[src/rtl/dp_acc_drain.sv]
// Per-lane accumulator behind the dot-product group: sums k_len input beats
// per lane, then drains one lane per handshake over a valid/ready stream.
module dp_acc_drain #(
    parameter int N_UNIT = 4,
    parameter int DW_ADD = 32,
    parameter int CW     = 8,
    parameter int IW     = 2
) (
    input  logic                     clk,
    input  logic                     reset,
    input  logic                     start,
    input  logic [CW-1:0]            k_len,
    input  logic                     in_valid,
    input  logic [N_UNIT*DW_ADD-1:0] in_psum,
    output logic                     out_valid,
    input  logic                     out_ready,
    output logic signed [DW_ADD-1:0] out_data,
    output logic [IW-1:0]            out_idx,
    output logic                     busy,
    output logic                     done
);

    typedef enum logic [1:0] {
        IDLE  = 2'd0,
        ACC   = 2'd1,
        DRAIN = 2'd2
    } state_t;

    state_t                   state_q, state_d;
    logic signed [DW_ADD-1:0] acc_q [N_UNIT];
    logic signed [DW_ADD-1:0] acc_d [N_UNIT];
    logic [CW-1:0]            cnt_q, cnt_d;
    logic [CW-1:0]            klen_q, klen_d;
    logic [IW-1:0]            idx_q, idx_d;
    logic                     done_q, done_d;

    always_ff @(posedge clk or negedge reset) begin
        if (!reset) begin
            state_q <= IDLE;
            for (int i = 0; i < N_UNIT; i++) acc_q[i] <= '0;
            cnt_q   <= '0;
            klen_q  <= '0;
            idx_q   <= '0;
            done_q  <= 1'b0;
        end else begin
            state_q <= state_d;
            acc_q   <= acc_d;
            cnt_q   <= cnt_d;
            klen_q  <= klen_d;
            idx_q   <= idx_d;
            done_q  <= done_d;
        end
    end

    always_comb begin
        state_d = state_q;
        acc_d   = acc_q;
        cnt_d   = cnt_q;
        klen_d  = klen_q;
        idx_d   = idx_q;
        done_d  = 1'b0;
        case (state_q)
            IDLE: begin
                // A zero-length tile has nothing to drain, so it never leaves IDLE.
                if (start && (k_len != '0)) begin
                    klen_d = k_len;
                    cnt_d  = '0;
                    for (int i = 0; i < N_UNIT; i++) acc_d[i] = '0;
                    state_d = ACC;
                end
            end
            ACC: begin
                if (in_valid) begin
                    for (int i = 0; i < N_UNIT; i++)
                        acc_d[i] = acc_q[i] + signed'(in_psum[DW_ADD*i +: DW_ADD]);
                    cnt_d = cnt_q + CW'(1);
                    if (cnt_d == klen_q) state_d = DRAIN;
                end
            end
            DRAIN: begin
                if (out_ready) begin
                    if (idx_q == IW'(N_UNIT - 1)) begin
                        idx_d   = '0;
                        done_d  = 1'b1;
                        state_d = IDLE;
                    end else begin
                        idx_d = idx_q + IW'(1);
                    end
                end
            end
            default: state_d = IDLE;
        endcase
    end

    // Outputs decode straight from state so an async reset drops them at once.
    assign out_valid = (state_q == DRAIN);
    assign out_data  = acc_q[idx_q];
    assign out_idx   = idx_q;
    assign busy      = (state_q != IDLE);
    assign done      = done_q;

endmodule

[config.mk]
export PLATFORM = asap7
export DESIGN_NAME = dp_acc_drain
export DESIGN_NICKNAME = d
export VERILOG_FILES = /design/src/rtl/dp_acc_drain.sv
export SDC_FILE = /design/constraint.sdc
export NUM_CORES = 1
export LEC_CHECK = 0
export ABC_AREA = 1
export BUFFER_PORTS_ARGS = -buffer_cell BUFx4_ASAP7_75t_R
export CORE_MARGIN = 1
export CORE_UTILIZATION = 66
export CORNER = TC
export DETAILED_ROUTE_END_ITERATION = 10
export PLACE_DENSITY = 0.94
export SLEW_MARGIN = 10
export SYNTH_ARGS = -nofsm -noshare
export SYNTH_HDL_FRONTEND = slang
export SYNTH_SLANG_ARGS = --single-unit
export TNS_END_PERCENT = 1
[constraint.sdc]
# times in ps, capacitances in fF
create_clock -name clk -period 508 [get_ports clk]
set_input_delay 25.4 -clock clk [delete_from_list [all_inputs] [get_ports clk]]
set_output_delay 25.4 -clock clk [all_outputs]
set_load 1 [all_outputs]
==> results_tabular.tex, run 1 <==
\begin{tabular}{lr}
\hline
Metric & Value \\
\hline
\multicolumn{2}{l}{\textbf{Route}} \\
\quad Remaining number of nets flagged by the antenna check after routing & 0 \\
\quad Via count & 21250 \\
\quad Mean routed wirelength per cell & 2.283 um \\
\quad Iter 0 DRT Violations & about 380 \\
\quad Wire length reported by the detailed router & 6.460 mm \\
\quad Via-to-Cell Ratio & 7.510 \\
\quad Number of optimization iterations in the first detailed-route pass & 4 \\
\quad Post-route DRC & 0 \\
\multicolumn{2}{l}{\textbf{Yosys}} \\
\quad Synth Cell Area & approximately 260 um2 \\
\quad Share of async-settable or async-resettable flops after synthesis & 100.0\% \\
\quad Count of state elements after synthesis & around 150 \\
\quad Ys flop type & DFFASRHQNx1\_ASAP7\_75t\_R \\
\quad Number of warnings reported in the yosys synthesis log & 1 \\
\quad Average cell area after synthesis & 0.1141 um2 \\
\quad Dominant cell by count in the synthesized netlist & INVx1\_ASAP7\_75t\_R \\
\quad Top cell type's share of synthesized area & 22.10\% \\
\quad Top post-synthesis cells by area & DFFASRHQNx1\_ASAP7\_75t\_R 22\%, OAI21x1\_ASAP7\_75t\_R 12\%, AND2x2\_ASAP7\_75t\_R 9.2\% \\
\quad Most frequent cells after synthesis & 323 x INVx1\_ASAP7\_75t\_R, 269 x AND2x2\_ASAP7\_75t\_R, 266 x OAI21x1\_ASAP7\_75t\_R \\
\quad Sequential share of the synthesized area & between 20\% and 30\% \\
\quad Number of distinct library cells after synthesis & 38 \\
\quad Top cell type by total area after synthesis & DFFASRHQNx1\_ASAP7\_75t\_R \\
\quad Gate count of the mapped netlist & 2240 \\
\multicolumn{2}{l}{\textbf{Setup path}} \\
\quad Critical Path Start Type & flip-flop \\
\quad Worst flop-to-flop path endpoint & acc\_q[0] \\
\quad Start-to-end type of the worst setup path & reg -> out \\
\quad Maximum fanout along the worst path & 34 \\
\quad Arrival time of data at the critical path endpoint & 444 ps \\
\quad Flop2flop setup slack & 158 ps \\
\quad Start of the worst register-to-register path & state\_q[0] \\
\quad R2R cell count & 8 \\
\quad Type of destination of the critical path & output pin \\
\quad Required time of the worst setup path & 483 ps \\
\multicolumn{2}{l}{\textbf{Power and ir drop}} \\
\quad Max VDD drop & 4.938 mV \\
\quad Total power density per cell area & $\sim$14000 mW/mm2 \\
\quad Leakage & $\sim$220 nW \\
\multicolumn{2}{l}{\textbf{Finish}} \\
\quad Final net count & between 2000 and 3000 \\
\quad Share of cells above drive strength 1 & $\sim$34\% \\
\quad Area grow syn2layout & 15.60\% \\
\quad Layout Utilization & 77.52\% \\
\quad Antenna diode count & 0 \\
\multicolumn{2}{l}{\textbf{Clock tree}} \\
\quad Hold Buf Count CTS & 128 \\
\quad Number of H-tree levels & 4 \\
\quad Setup bufs post-CTS & 0 \\
\quad CTS resizes & 0 \\
\quad Clk Latency, worst-skew pair & approximately 90 ps \\
\quad Sinks on the clock net & 149 \\
\quad Maximum clock insertion buffer count & 2 \\
\quad Clock slew at the register clock pins of the worst setup and hold paths & 17 ps \\
\quad Clock buffer count from CTS & 17 \\
\quad Cell at the root of the clock tree & BUFx4\_ASAP7\_75t\_R \\
\quad CTS tree & done \\
\multicolumn{2}{l}{\textbf{Timing}} \\
\quad Final hold viol count & 0 \\
\quad Post-Route Skew & 6.548 ps \\
\quad Unrepaired setup endpoints after global routing & false \\
\quad Final worst-path cycle share & 92.46\% \\
\quad Transition at the pin with the smallest max-transition slack & between 200 and 300 ps \\
\quad Min cycle time layout & 469.7 ps \\
\quad Maximum operating frequency & 2129 MHz \\
\quad Count of final setup violators & 0 \\
\quad Sum Neg Setup Slack & 0 ps \\
\quad Max-slew headroom & 21.64\% \\
\quad Count of pins over their slew limit & 0 \\
\multicolumn{2}{l}{\textbf{Floorplanning}} \\
\quad Die outline height & roughly 22 um \\
\quad Die outline area & $\sim$470 um2 \\
\quad Die X-Extent & $\sim$22 um \\
\quad Starting density of the core & 67.06\% \\
\quad Standard-cell row count & slightly above 70 \\
\quad Number of I/O pins & roughly 180 \\
\quad Core footprint & 381.1 um2 \\
\multicolumn{2}{l}{\textbf{Place}} \\
\quad Half-perimeter wire length after detailed placement & 5.185 mm \\
\quad RD Place Congestion & 0.6586 \\
\quad Number of I/O port buffers & 177 \\
\multicolumn{2}{l}{\textbf{Worst hold path}} \\
\quad Worst hold path cell count & 4 \\
\quad End point of the worst hold path & acc\_q[25] \\
\quad Startpoint of the lowest-slack hold path & in\_psum[121] \\
\quad Class of the tightest hold or removal check & in -> reg \\
\multicolumn{2}{l}{\textbf{GRT}} \\
\quad M2 demand-to-capacity share in global routing & 35.97\% \\
\quad First-pass GRT wire length & 10.10 mm \\
\quad Global Route M4 Usage & roughly 4.1\% \\
\quad Leftover overflow at the end of global routing & 0 \\
\quad Global-route M3 utilization & 36.60\% \\
\quad Total Routing Usage GR & 16.56\% \\
\quad Number of global-route vias before repair & between 20000 and 25000 \\
\quad Most Crowded Layer GR & M3 \\
\quad Pin count of the biggest net entering global routing & 87 \\
\multicolumn{2}{l}{\textbf{Job}} \\
\quad Max-cap violation count & 0 \\
\multicolumn{2}{l}{\textbf{Run status}} \\
\quad Run status & complete, no violations \\
\hline
\end{tabular}
## cell usage in the layout (no fill, tap or decap), drive strengths merged, types with 11 or more instances in the layout
cell type,n
INV,377
BUF,337
AND2,275
NAND2,271
OAI21,266
AO21,171
AOI21,163
NOR2,155
DFFASRHQN,149
TIEHI,149
XNOR2,104
OA21,96
OAI22,41
AO221,32
XOR2,22
AO32,13
OR2,11
## layout make-up
class,instances,area (um2)
tie,149,6.517
clock buffer,19,3.776
inverter,366,16.72
sequential,149,56.48
tap,144,4.199
timing repair buffer,318,28.78
fill,1836,85.66
clock inverter,11,0.9331
multi-input combinational,1673,178.0
## worst max path at each step
stage	slack [ps]	endpoint	cells after the start	start
after floorplan	207	acc_q[62]	13	acc_q[33]
after global placement	151	out_data[19]	5	out_idx[0]
after detailed placement	145	out_data[20]	5	out_idx[0]
after CTS	47	out_data[20]	5	out_idx[0]
after global routing	25	out_data[20]	5	out_idx[0]
final	38	out_data[19]	5	out_idx[0]
## routing by layer
layer  wire length (um)  part of all wire (%)  vias up
M1                    -                     -     7980
M2                 1878                    29    11440
M3                 3399                    53     1638
M4                  997                    15      177
M5                  173                   2.7       10
M6                   11                  0.17        2
M7                    0                     0        -
## per-stage QoR
stage / worst slack (ps) / hold slack [ps] / instances / power, mW / area [um2]
2_1_floorplan: 207.2 / 4.237 / 2388 / 3.353 / 262.0
3_3_place_gp: 150.7 / 55.28 / 2668 / 3.704 / 281.1
3_5_place_dp: 145.1 / 55.99 / 2668 / 3.761 / 281.1
4_1_cts: 47.27 / 0.1396 / 2826 / 4.112 / 295.2
5_1_grt: 25.28 / 0.05512 / 2829 / 4.286 / 295.4
6_report: 38.28 / 3.569 / 2829 / 4.148 / 295.4
## where the power goes
| group | switching (mW) | internal [mW] |
|---|---|---|
| Combinational | 1.84 | 1.25 |
| Clock | 0.150 | 0.164 |
| Sequential | 0.162 | 0.586 |
| Total | 2.15 | 2.00 |
## state kept, by name, indices dropped and copies added, names as in the netlist
signal   count
cnt_q        8
acc_q      128
state_q      2
klen_q       8
out_idx      2
done         1
## cell families after synthesis
kind of cell	share of synthesized area, %
flip-flops	22.10
other	0.01712
adder cells (fa/ha/maj)	0.5249
AO/OA/AOI/OAI	34.72
AND/OR/NAND/NOR	26.43
XOR/XNOR	7.982
buffers and inverters	8.227
## critical path: stages, from the launching register on
cell                     delay [ps]
DFFASRHQNx1_ASAP7_75t_R          65
INVx2_ASAP7_75t_R                20
BUFx3_ASAP7_75t_R                54
NOR2x1_ASAP7_75t_R              105
AO221x1_ASAP7_75t_R              61
BUFx4_ASAP7_75t_R                28
No activity file was read; power rests on OpenSTA's default activity.
==> run 2, diff against run 1 <==
--- a/config.mk
+++ b/config.mk
@@ -12,6 +12,7 @@
 export CORNER = TC
 export DETAILED_ROUTE_END_ITERATION = 10
 export PLACE_DENSITY = 0.94
+export REMOVE_ABC_BUFFERS = 1
 export SLEW_MARGIN = 10
 export SYNTH_ARGS = -nofsm -noshare
 export SYNTH_HDL_FRONTEND = slang
==> run 2 against run 1 <==
Worst hold slack got worse by 1.9 ps. Clock power increased by 6%. Clock skew increased by 0.28 ps. Critical path type unchanged.
==> results_tabular.tex, run 2 (synthesis gave the netlist of run 1 again) <==
\begin{tabular}{lr}
\hline
Metric & Value \\
\hline
\multicolumn{2}{l}{\textbf{Clock tree}} \\
\quad Maximum clock insertion buffer count & 2 (unchanged) \\
\quad CTS tree & done \\
\quad Number of H-tree levels & 4 (unchanged) \\
\quad Clock buffer count from CTS & 17 (unchanged) \\
\quad Clock slew at the register clock pins of the worst setup and hold paths & 18 ps (about the same) \\
\quad Clk Latency, worst-skew pair & 90 ps (about the same) \\
\quad Cell at the root of the clock tree & BUFx4\_ASAP7\_75t\_R \\
\quad Setup bufs post-CTS & 0 (unchanged) \\
\quad Sinks on the clock net & 149 (unchanged) \\
\multicolumn{2}{l}{\textbf{GRT}} \\
\quad Pin count of the biggest net entering global routing & 87 (unchanged) \\
\quad First-pass GRT wire length & 10.03 mm (-0.70\%) \\
\quad Leftover overflow at the end of global routing & 0 (unchanged) \\
\quad Number of global-route vias before repair & 20060 (-0.085\%) \\
\quad Total Routing Usage GR & 16.37\% (-0.19 points) \\
\multicolumn{2}{l}{\textbf{Place}} \\
\quad Total placed instance area & 281.1 um2 (about the same) \\
\quad Number of I/O port buffers & 177 (unchanged) \\
\quad RD Place Congestion & 0.6460 (-1.9\%) \\
\quad Half-perimeter wire length after detailed placement & 5.182 mm (about the same) \\
\quad Placed cell count & 2668 (unchanged) \\
\quad Worst slack, placed & 140.5 ps (-4.672 ps) \\
\multicolumn{2}{l}{\textbf{Finish}} \\
\quad Commonest non-fill, non-tap cell in the layout & INVx1\_ASAP7\_75t\_R \\
\quad Layout Utilization & 77.35\% (-0.17 points) \\
\quad Total non-filler cell area in the finished layout & 294.8 um2 (-0.22\%) \\
\quad Top library cells by usage in the layout, fill and taps aside & 323 x INVx1\_ASAP7\_75t\_R, 269 x AND2x2\_ASAP7\_75t\_R, 266 x OAI21x1\_ASAP7\_75t\_R, 256 x NAND2x1\_ASAP7\_75t\_R, 178 x BUFx4\_ASAP7\_75t\_R \\
\quad Share of cells above drive strength 1 & 33.73\% (-0.35 points) \\
\quad Non-filler cells in the finished layout & 2815 (-0.49\%) \\
\quad Biggest registers after layout & acc\_q x128, cnt\_q x8, klen\_q x8 \\
\quad Final net count & 2803 (-0.57\%) \\
\quad Largest Register & acc\_q \\
\quad Area grow syn2layout & 15.35\% \\
\quad Antenna diode count & 0 (unchanged) \\
\quad Flip-flop count of the largest register, all copies and words added & 128 (unchanged) \\
\multicolumn{2}{l}{\textbf{Power and ir drop}} \\
\quad Total power density per cell area & 14100 mW/mm2 (+0.41\%) \\
\quad Sum of internal, switching and leakage power & 4.156 mW (+0.20\%) \\
\quad Max VDD drop & 5.227 mV (+5.9\%) \\
\quad Clk pwr share & 8.0\% (+0.4 points) \\
\quad Psw & 2.147 mW (-0.21\%) \\
\quad Switch share & 51.65\% (-0.21 points) \\
\quad Part of the power in combinational logic & 74.0\% (-0.4 points) \\
\quad Leakage & 216.8 nW (-0.31\%) \\
\quad Share of power burned in registers & 18.0\% (about the same) \\
\quad Internal power & 2.009 mW (+0.63\%) \\
\multicolumn{2}{l}{\textbf{Worst hold path}} \\
\quad Class of the tightest hold or removal check & in -> reg \\
\multicolumn{2}{l}{\textbf{Timing}} \\
\quad Max-slew headroom & 17.35\% (-4.3 points) \\
\quad Fin Hold WS & 1.697 ps (-1.872 ps) \\
\quad Final worst-path cycle share & 92.91\% (+0.44 points) \\
\quad Sum Neg Setup Slack & 0 ps (unchanged) \\
\quad Count of final setup violators & 0 (unchanged) \\
\quad Maximum operating frequency & 2119 MHz (-0.48\%) \\
\quad Min cycle time layout & 472.0 ps (+2.248 ps) \\
\quad Final setup margin & 36.03 ps (-2.248 ps) \\
\quad Count of pins over their slew limit & 0 (unchanged) \\
\quad Unrepaired setup endpoints after global routing & false \\
\quad Final hold viol count & 0 (unchanged) \\
\quad Transition at the pin with the smallest max-transition slack & 264.5 ps (+13.73 ps) \\
\quad Post-Route Skew & 6.828 ps (+0.2796 ps) \\
\multicolumn{2}{l}{\textbf{Floorplanning}} \\
\quad Standard-cell row count & 72 (unchanged) \\
\quad Die outline height & 21.68 um (unchanged) \\
\quad Die outline area & 469.9 um2 (unchanged) \\
\quad Die X-Extent & 21.68 um (unchanged) \\
\quad Starting density of the core & 67.06\% (unchanged) \\
\quad Number of I/O pins & 178 (unchanged) \\
\quad Core footprint & 381.1 um2 (unchanged) \\
\multicolumn{2}{l}{\textbf{Setup path}} \\
\quad Stage delay of the slowest cell on the critical path & 101 ps (-4 ps) \\
\quad Most used cell along the critical path & INVx1\_ASAP7\_75t\_R \\
\quad Type of destination of the critical path & output pin \\
\quad Kind of cell with the highest combined delay on the critical path & buffers and inverters \\
\quad Critical Path Start Type & flip-flop \\
\quad Arrival time of data at the critical path endpoint & 447 ps (+2 ps) \\
\quad Start-to-end type of the worst setup path & reg -> out \\
\quad Critical path, cell by cell & BUFx3 > INVx1 > NAND2x1 > INVx1 > AO221x1 > BUFx4 \\
\quad Count of buffering cells on the critical path with inverters included & 4 (+1) \\
\quad Required time of the worst setup path & 483 ps (about the same) \\
\quad Cell type of the slowest stage on the worst timing path & INVx1\_ASAP7\_75t\_R \\
\quad Maximum fanout along the worst path & 34 (unchanged) \\
\multicolumn{2}{l}{\textbf{Run status}} \\
\quad Run status & complete, no violations \\
\multicolumn{2}{l}{\textbf{Route}} \\
\quad M4 Routed Length & 888 um (-11\%) \\
\quad Via count & 21060 (-0.89\%) \\
\quad Post-route DRC & 0 (unchanged) \\
\quad Wire length reported by the detailed router & 6.410 mm (-0.77\%) \\
\quad Via-to-Cell Ratio & 7.480 (-0.40\%) \\
\quad Iter 0 DRT Violations & 387 (+2.7\%) \\
\quad M2 WL & 1.883 mm (+0.27\%) \\
\quad Remaining number of nets flagged by the antenna check after routing & 0 (unchanged) \\
\quad Routed length on M3 & 3.429 mm (+0.88\%) \\
\quad Number of optimization iterations in the first detailed-route pass & 4 (unchanged) \\
\quad Mean routed wirelength per cell & 2.277 um (-0.28\%) \\
\multicolumn{2}{l}{\textbf{Job}} \\
\quad Max-cap violation count & 0 (unchanged) \\
\hline
\end{tabular}
## run 2: cell count changes in the layout (fill, tap and decap cells not counted), sizes merged
cell,before,now
CKINVDC,0,1
BUF,337,325
INV,377,374
## run 2: power groups by stage
stage	sequential, mW	combinational (mW)	clock (mW)
2_1_floorplan	0.735	2.64	0
3_3_place_gp	0.746	2.95	0
3_5_place_dp	0.754	3.01	0
4_1_cts	0.746	3.04	0.331
5_1_grt	0.757	3.20	0.341
6_report	0.747	3.08	0.332
## run 2: final cells by class
type / instances / area, um2
well taps: 144 / 4.199
clock inverters: 9 / 0.9914
inverters: 366 / 16.72
fillers: 1828 / 86.30
repair buffers: 302 / 27.56
multi-input cells: 1673 / 178.0
clock buffers: 23 / 4.301
flip-flops and latches: 149 / 56.48
tie cells: 149 / 6.517
## run 2: worst register-to-register path: stages, from the launching register on
cell and delay, ps:
DFFASRHQNx1_ASAP7_75t_R 74, INVx1_ASAP7_75t_R 27, AND3x1_ASAP7_75t_R 38, INVx2_ASAP7_75t_R 12, AND2x4_ASAP7_75t_R 22, INVx2_ASAP7_75t_R 76, BUFx6f_ASAP7_75t_R 72, AO21x1_ASAP7_75t_R 32
## run 2: timing repair
| action | 4_1_cts | 5_1_grt |
|---|---|---|
| endpoints found under the hold margin | 121 | 21 |
| hold buffers | 103 | 12 |
| gates resized for setup | 0 | 0 |
## run 2: metal layers
| layer | track usage, % | part of all wire (%) | up-vias |
|---|---|---|---|
| M1 | - | - | 7951 |
| M2 | 35.09 | 29 | 11370 |
| M3 | 36.77 | 53 | 1560 |
| M4 | 3.259 | 14 | 176 |
| M5 | 3.919 | 3.2 | 2 |
| M6 | 0 | 0.078 | 0 |
| M7 | 0 | 0 | - |
## run 2: worst paths after layout
check	startpoint	endpoint	slack (ps)	cells past startpoint
setup / recovery	out_idx[1]	out_data[20]	36	6
hold / removal	in_psum[85]	acc_q[53]	2	5
setup reg to reg	state_q[0]	acc_q[34]	136	7
hold reg to reg	cnt_q[5]	cnt_q[5]	57	1
max in group asynchronous	reset	acc_q[82]	405	5
min in group asynchronous	reset	acc_q[51]	9	5
==> run 3, diff against run 2 <==
--- a/config.mk
+++ b/config.mk
@@ -12,8 +12,9 @@
 export CORNER = TC
 export DETAILED_ROUTE_END_ITERATION = 10
 export PLACE_DENSITY = 0.94
+export RECOVER_POWER = 50
 export REMOVE_ABC_BUFFERS = 1
-export SLEW_MARGIN = 10
+export SLEW_MARGIN = 0
 export SYNTH_ARGS = -nofsm -noshare
 export SYNTH_HDL_FRONTEND = slang
 export SYNTH_SLANG_ARGS = --single-unit
==> run 3 against run 2 <==
The run now ends with capacitance limit, slew limit unresolved. Register-to-register slack got worse by 57 ps. Largest cell class unchanged. Sequential power is essentially flat. Worst hold slack worse by 0.32 ps. Clock skew is 0.30 ps higher. Sequential cell count did not move. Critical endpoint unchanged.
==> results_tabular.tex, run 3 (synthesis gave the netlist of run 1 again) <==
\begin{tabular}{lr}
\hline
Metric & Value \\
\hline
\multicolumn{2}{l}{\textbf{GRT}} \\
\quad Total Routing Usage GR & 16.37\% (unchanged) \\
\quad Pin count of the biggest net entering global routing & 87 (unchanged) \\
\quad First-pass GRT wire length & 10.03 mm (unchanged) \\
\quad Leftover overflow at the end of global routing & 0 (unchanged) \\
\quad Number of global-route vias before repair & 20060 (unchanged) \\
\multicolumn{2}{l}{\textbf{Worst hold path}} \\
\quad End point of the worst hold path & acc\_q[53] \\
\quad Startpoint of the lowest-slack hold path & in\_psum[85] \\
\quad Worst hold path cell count & 5 (unchanged) \\
\quad Class of the tightest hold or removal check & in -> reg \\
\multicolumn{2}{l}{\textbf{Clock tree}} \\
\quad CTS resizes & 0 (unchanged) \\
\quad Sinks on the clock net & 149 (unchanged) \\
\quad CTS tree & done \\
\quad Cell at the root of the clock tree & BUFx4\_ASAP7\_75t\_R \\
\quad Clock slew at the register clock pins of the worst setup and hold paths & 19 ps (about the same) \\
\quad Clk Latency, worst-skew pair & 90 ps (about the same) \\
\quad Clock buffer count from CTS & 17 (unchanged) \\
\quad Number of H-tree levels & 4 (unchanged) \\
\quad Maximum clock insertion buffer count & 2 (unchanged) \\
\multicolumn{2}{l}{\textbf{Job}} \\
\quad Max-cap violation count & 1 (+1) \\
\multicolumn{2}{l}{\textbf{Place}} \\
\quad Placed cell count & 2668 (unchanged) \\
\quad Number of I/O port buffers & 177 (unchanged) \\
\quad Half-perimeter wire length after detailed placement & 5.182 mm (unchanged) \\
\quad RD Place Congestion & 0.6460 (unchanged) \\
\quad Worst slack, placed & 140.5 ps (unchanged) \\
\multicolumn{2}{l}{\textbf{Route}} \\
\quad Via count & 21050 (-0.028\%) \\
\quad Mean routed wirelength per cell & 2.277 um (about the same) \\
\quad Number of optimization iterations in the first detailed-route pass & 4 (unchanged) \\
\quad Iter 0 DRT Violations & 394 (+1.8\%) \\
\quad Via-to-Cell Ratio & 7.478 (about the same) \\
\quad Remaining number of nets flagged by the antenna check after routing & 0 (unchanged) \\
\quad Wire length reported by the detailed router & 6.411 mm (about the same) \\
\quad Post-route DRC & 0 (unchanged) \\
\multicolumn{2}{l}{\textbf{Setup path}} \\
\quad Arrival time of data at the critical path endpoint & 451 ps (+4 ps) \\
\quad Start-to-end type of the worst setup path & reg -> out \\
\quad Cell type of the slowest stage on the worst timing path & INVx1\_ASAP7\_75t\_R \\
\quad Stage delay of the slowest cell on the critical path & 103 ps (+2 ps) \\
\quad Flop2flop setup slack & 79 ps (-57 ps) \\
\quad Worst flop-to-flop path endpoint & acc\_q[43] \\
\quad Maximum fanout along the worst path & 34 (unchanged) \\
\quad Start of the worst register-to-register path & state\_q[0] \\
\quad Kind of cell with the highest combined delay on the critical path & buffers and inverters \\
\quad Critical path, cell by cell & BUFx3 > INVx1 > NAND2x1 > INVx1 > AO221x1 > BUFx4 \\
\quad Most used cell along the critical path & INVx1\_ASAP7\_75t\_R \\
\quad Type of destination of the critical path & output pin \\
\quad Critical Path Start Type & flip-flop \\
\quad R2R cell count & 5 (-2) \\
\quad Required time of the worst setup path & 483 ps (about the same) \\
\quad Count of buffering cells on the critical path with inverters included & 4 (unchanged) \\
\multicolumn{2}{l}{\textbf{Floorplanning}} \\
\quad Starting density of the core & 67.06\% (unchanged) \\
\quad Die outline height & 21.68 um (unchanged) \\
\quad Die outline area & 469.9 um2 (unchanged) \\
\quad Die X-Extent & 21.68 um (unchanged) \\
\quad Number of I/O pins & 178 (unchanged) \\
\quad Core footprint & 381.1 um2 (unchanged) \\
\quad Standard-cell row count & 72 (unchanged) \\
\multicolumn{2}{l}{\textbf{Timing}} \\
\quad Unrepaired setup endpoints after global routing & false \\
\quad Count of pins over their slew limit & 87 (+87) \\
\quad Min cycle time layout & 476.4 ps (+4.444 ps) \\
\quad Final setup margin & 31.59 ps (-4.444 ps) \\
\quad Transition at the pin with the smallest max-transition slack & 416.1 ps (+151.6 ps) \\
\quad Final hold viol count & 0 (unchanged) \\
\quad Max-slew headroom & -30.02\% (-47 points) \\
\quad Count of final setup violators & 0 (unchanged) \\
\quad Fin Hold WS & 1.379 ps (-0.3182 ps) \\
\quad Maximum operating frequency & 2099 MHz (-0.93\%) \\
\quad Final worst-path cycle share & 93.78\% (+0.87 points) \\
\quad Post-Route Skew & 7.131 ps (+0.3033 ps) \\
\multicolumn{2}{l}{\textbf{Run status}} \\
\quad Run status & finished with violations \\
\quad Violated checks & capacitance limit, slew limit \\
\multicolumn{2}{l}{\textbf{Finish}} \\
\quad Top library cells by usage in the layout, fill and taps aside & 323 x INVx1\_ASAP7\_75t\_R, 269 x AND2x2\_ASAP7\_75t\_R, 266 x OAI21x1\_ASAP7\_75t\_R, 256 x NAND2x1\_ASAP7\_75t\_R, 178 x BUFx4\_ASAP7\_75t\_R \\
\quad Non-filler cells in the finished layout & 2815 (unchanged) \\
\quad Share of cells above drive strength 1 & 33.73\% (unchanged) \\
\quad Commonest non-fill, non-tap cell in the layout & INVx1\_ASAP7\_75t\_R \\
\quad Layout Utilization & 77.31\% (about the same) \\
\quad Area grow syn2layout & 15.28\% (about the same) \\
\quad Flip-flop count of the largest register, all copies and words added & 128 (unchanged) \\
\quad Largest Register & acc\_q \\
\quad Antenna diode count & 0 (unchanged) \\
\quad Biggest registers after layout & acc\_q x128, cnt\_q x8, klen\_q x8 \\
\quad Final net count & 2803 (unchanged) \\
\multicolumn{2}{l}{\textbf{Power and ir drop}} \\
\quad Leakage & 216.5 nW (-0.15\%) \\
\quad Total power density per cell area & 14140 mW/mm2 (+0.31\%) \\
\quad Max VDD drop & 5.230 mV (about the same) \\
\hline
\end{tabular}
[run 3: power breakdown]
part | total, mW | switching [mW] | internal (mW)
clock | 0.332 | 0.150 | 0.181
combinational | 3.09 | 1.83 | 1.25
sequential | 0.747 | 0.161 | 0.586
total | 4.17 | 2.15 | 2.02
[run 3: routing by layer]
| layer | vias up | routed length, um | GRT usage [%] |
|---|---|---|---|
| M1 | 7951 | - | - |
| M5 | 4 | 203 | 3.919 |
| M2 | 11350 | 1881 | 35.09 |
| M4 | 169 | 888 | 3.259 |
| M7 | - | 0 | 0 |
| M3 | 1572 | 3431 | 36.77 |
| M6 | 0 | 6 | 0 |
[run 3: stage by stage]
stage	instance area [um2]	power, mW	TNS, ps
finish	294.6	4.167	0
global route	294.6	4.308	0
CTS	293.9	4.121	0
detailed placement	281.1	3.761	0
global placement	281.1	3.696	0
floorplan	257.7	3.380	-63372
[run 3: what timing repair did]
action,4_1_cts,5_1_grt
hold endpoints to repair,121,21
hold buffers,103,12
setup buffers,0,0
[run 3: final cells by class]
type / instances / area [um2]
clock buffer: 23 / 4.301
clock inverter: 9 / 0.9914
fill: 1831 / 86.46
inverter: 366 / 16.72
multi-input combinational: 1673 / 178.0
sequential: 149 / 56.48
tap: 144 / 4.199
tie: 149 / 6.517
timing repair buffer: 302 / 27.40
[run 3: worst min-delay path, delay by kind of cell]
family | cells | cell delay [ps]
xor gates and xnor gates | 1 | 25
buffers and inverters | 2 | 31
AOI/OAI and AO/OA | 2 | 23
[run 3: how the worst max path moves through the flow]
stage	from	endpoint	slack, ps	cells after the start
2_1_floorplan	state_q[0]	cnt_q[0]	-601	7
3_3_place_gp	out_idx[0]	out_data[19]	148	5
3_5_place_dp	out_idx[0]	out_data[20]	140	5
4_1_cts	out_idx[0]	out_data[20]	44	5
5_1_grt	out_idx[1]	out_data[18]	26	6
6_report	out_idx[1]	out_data[20]	32	6
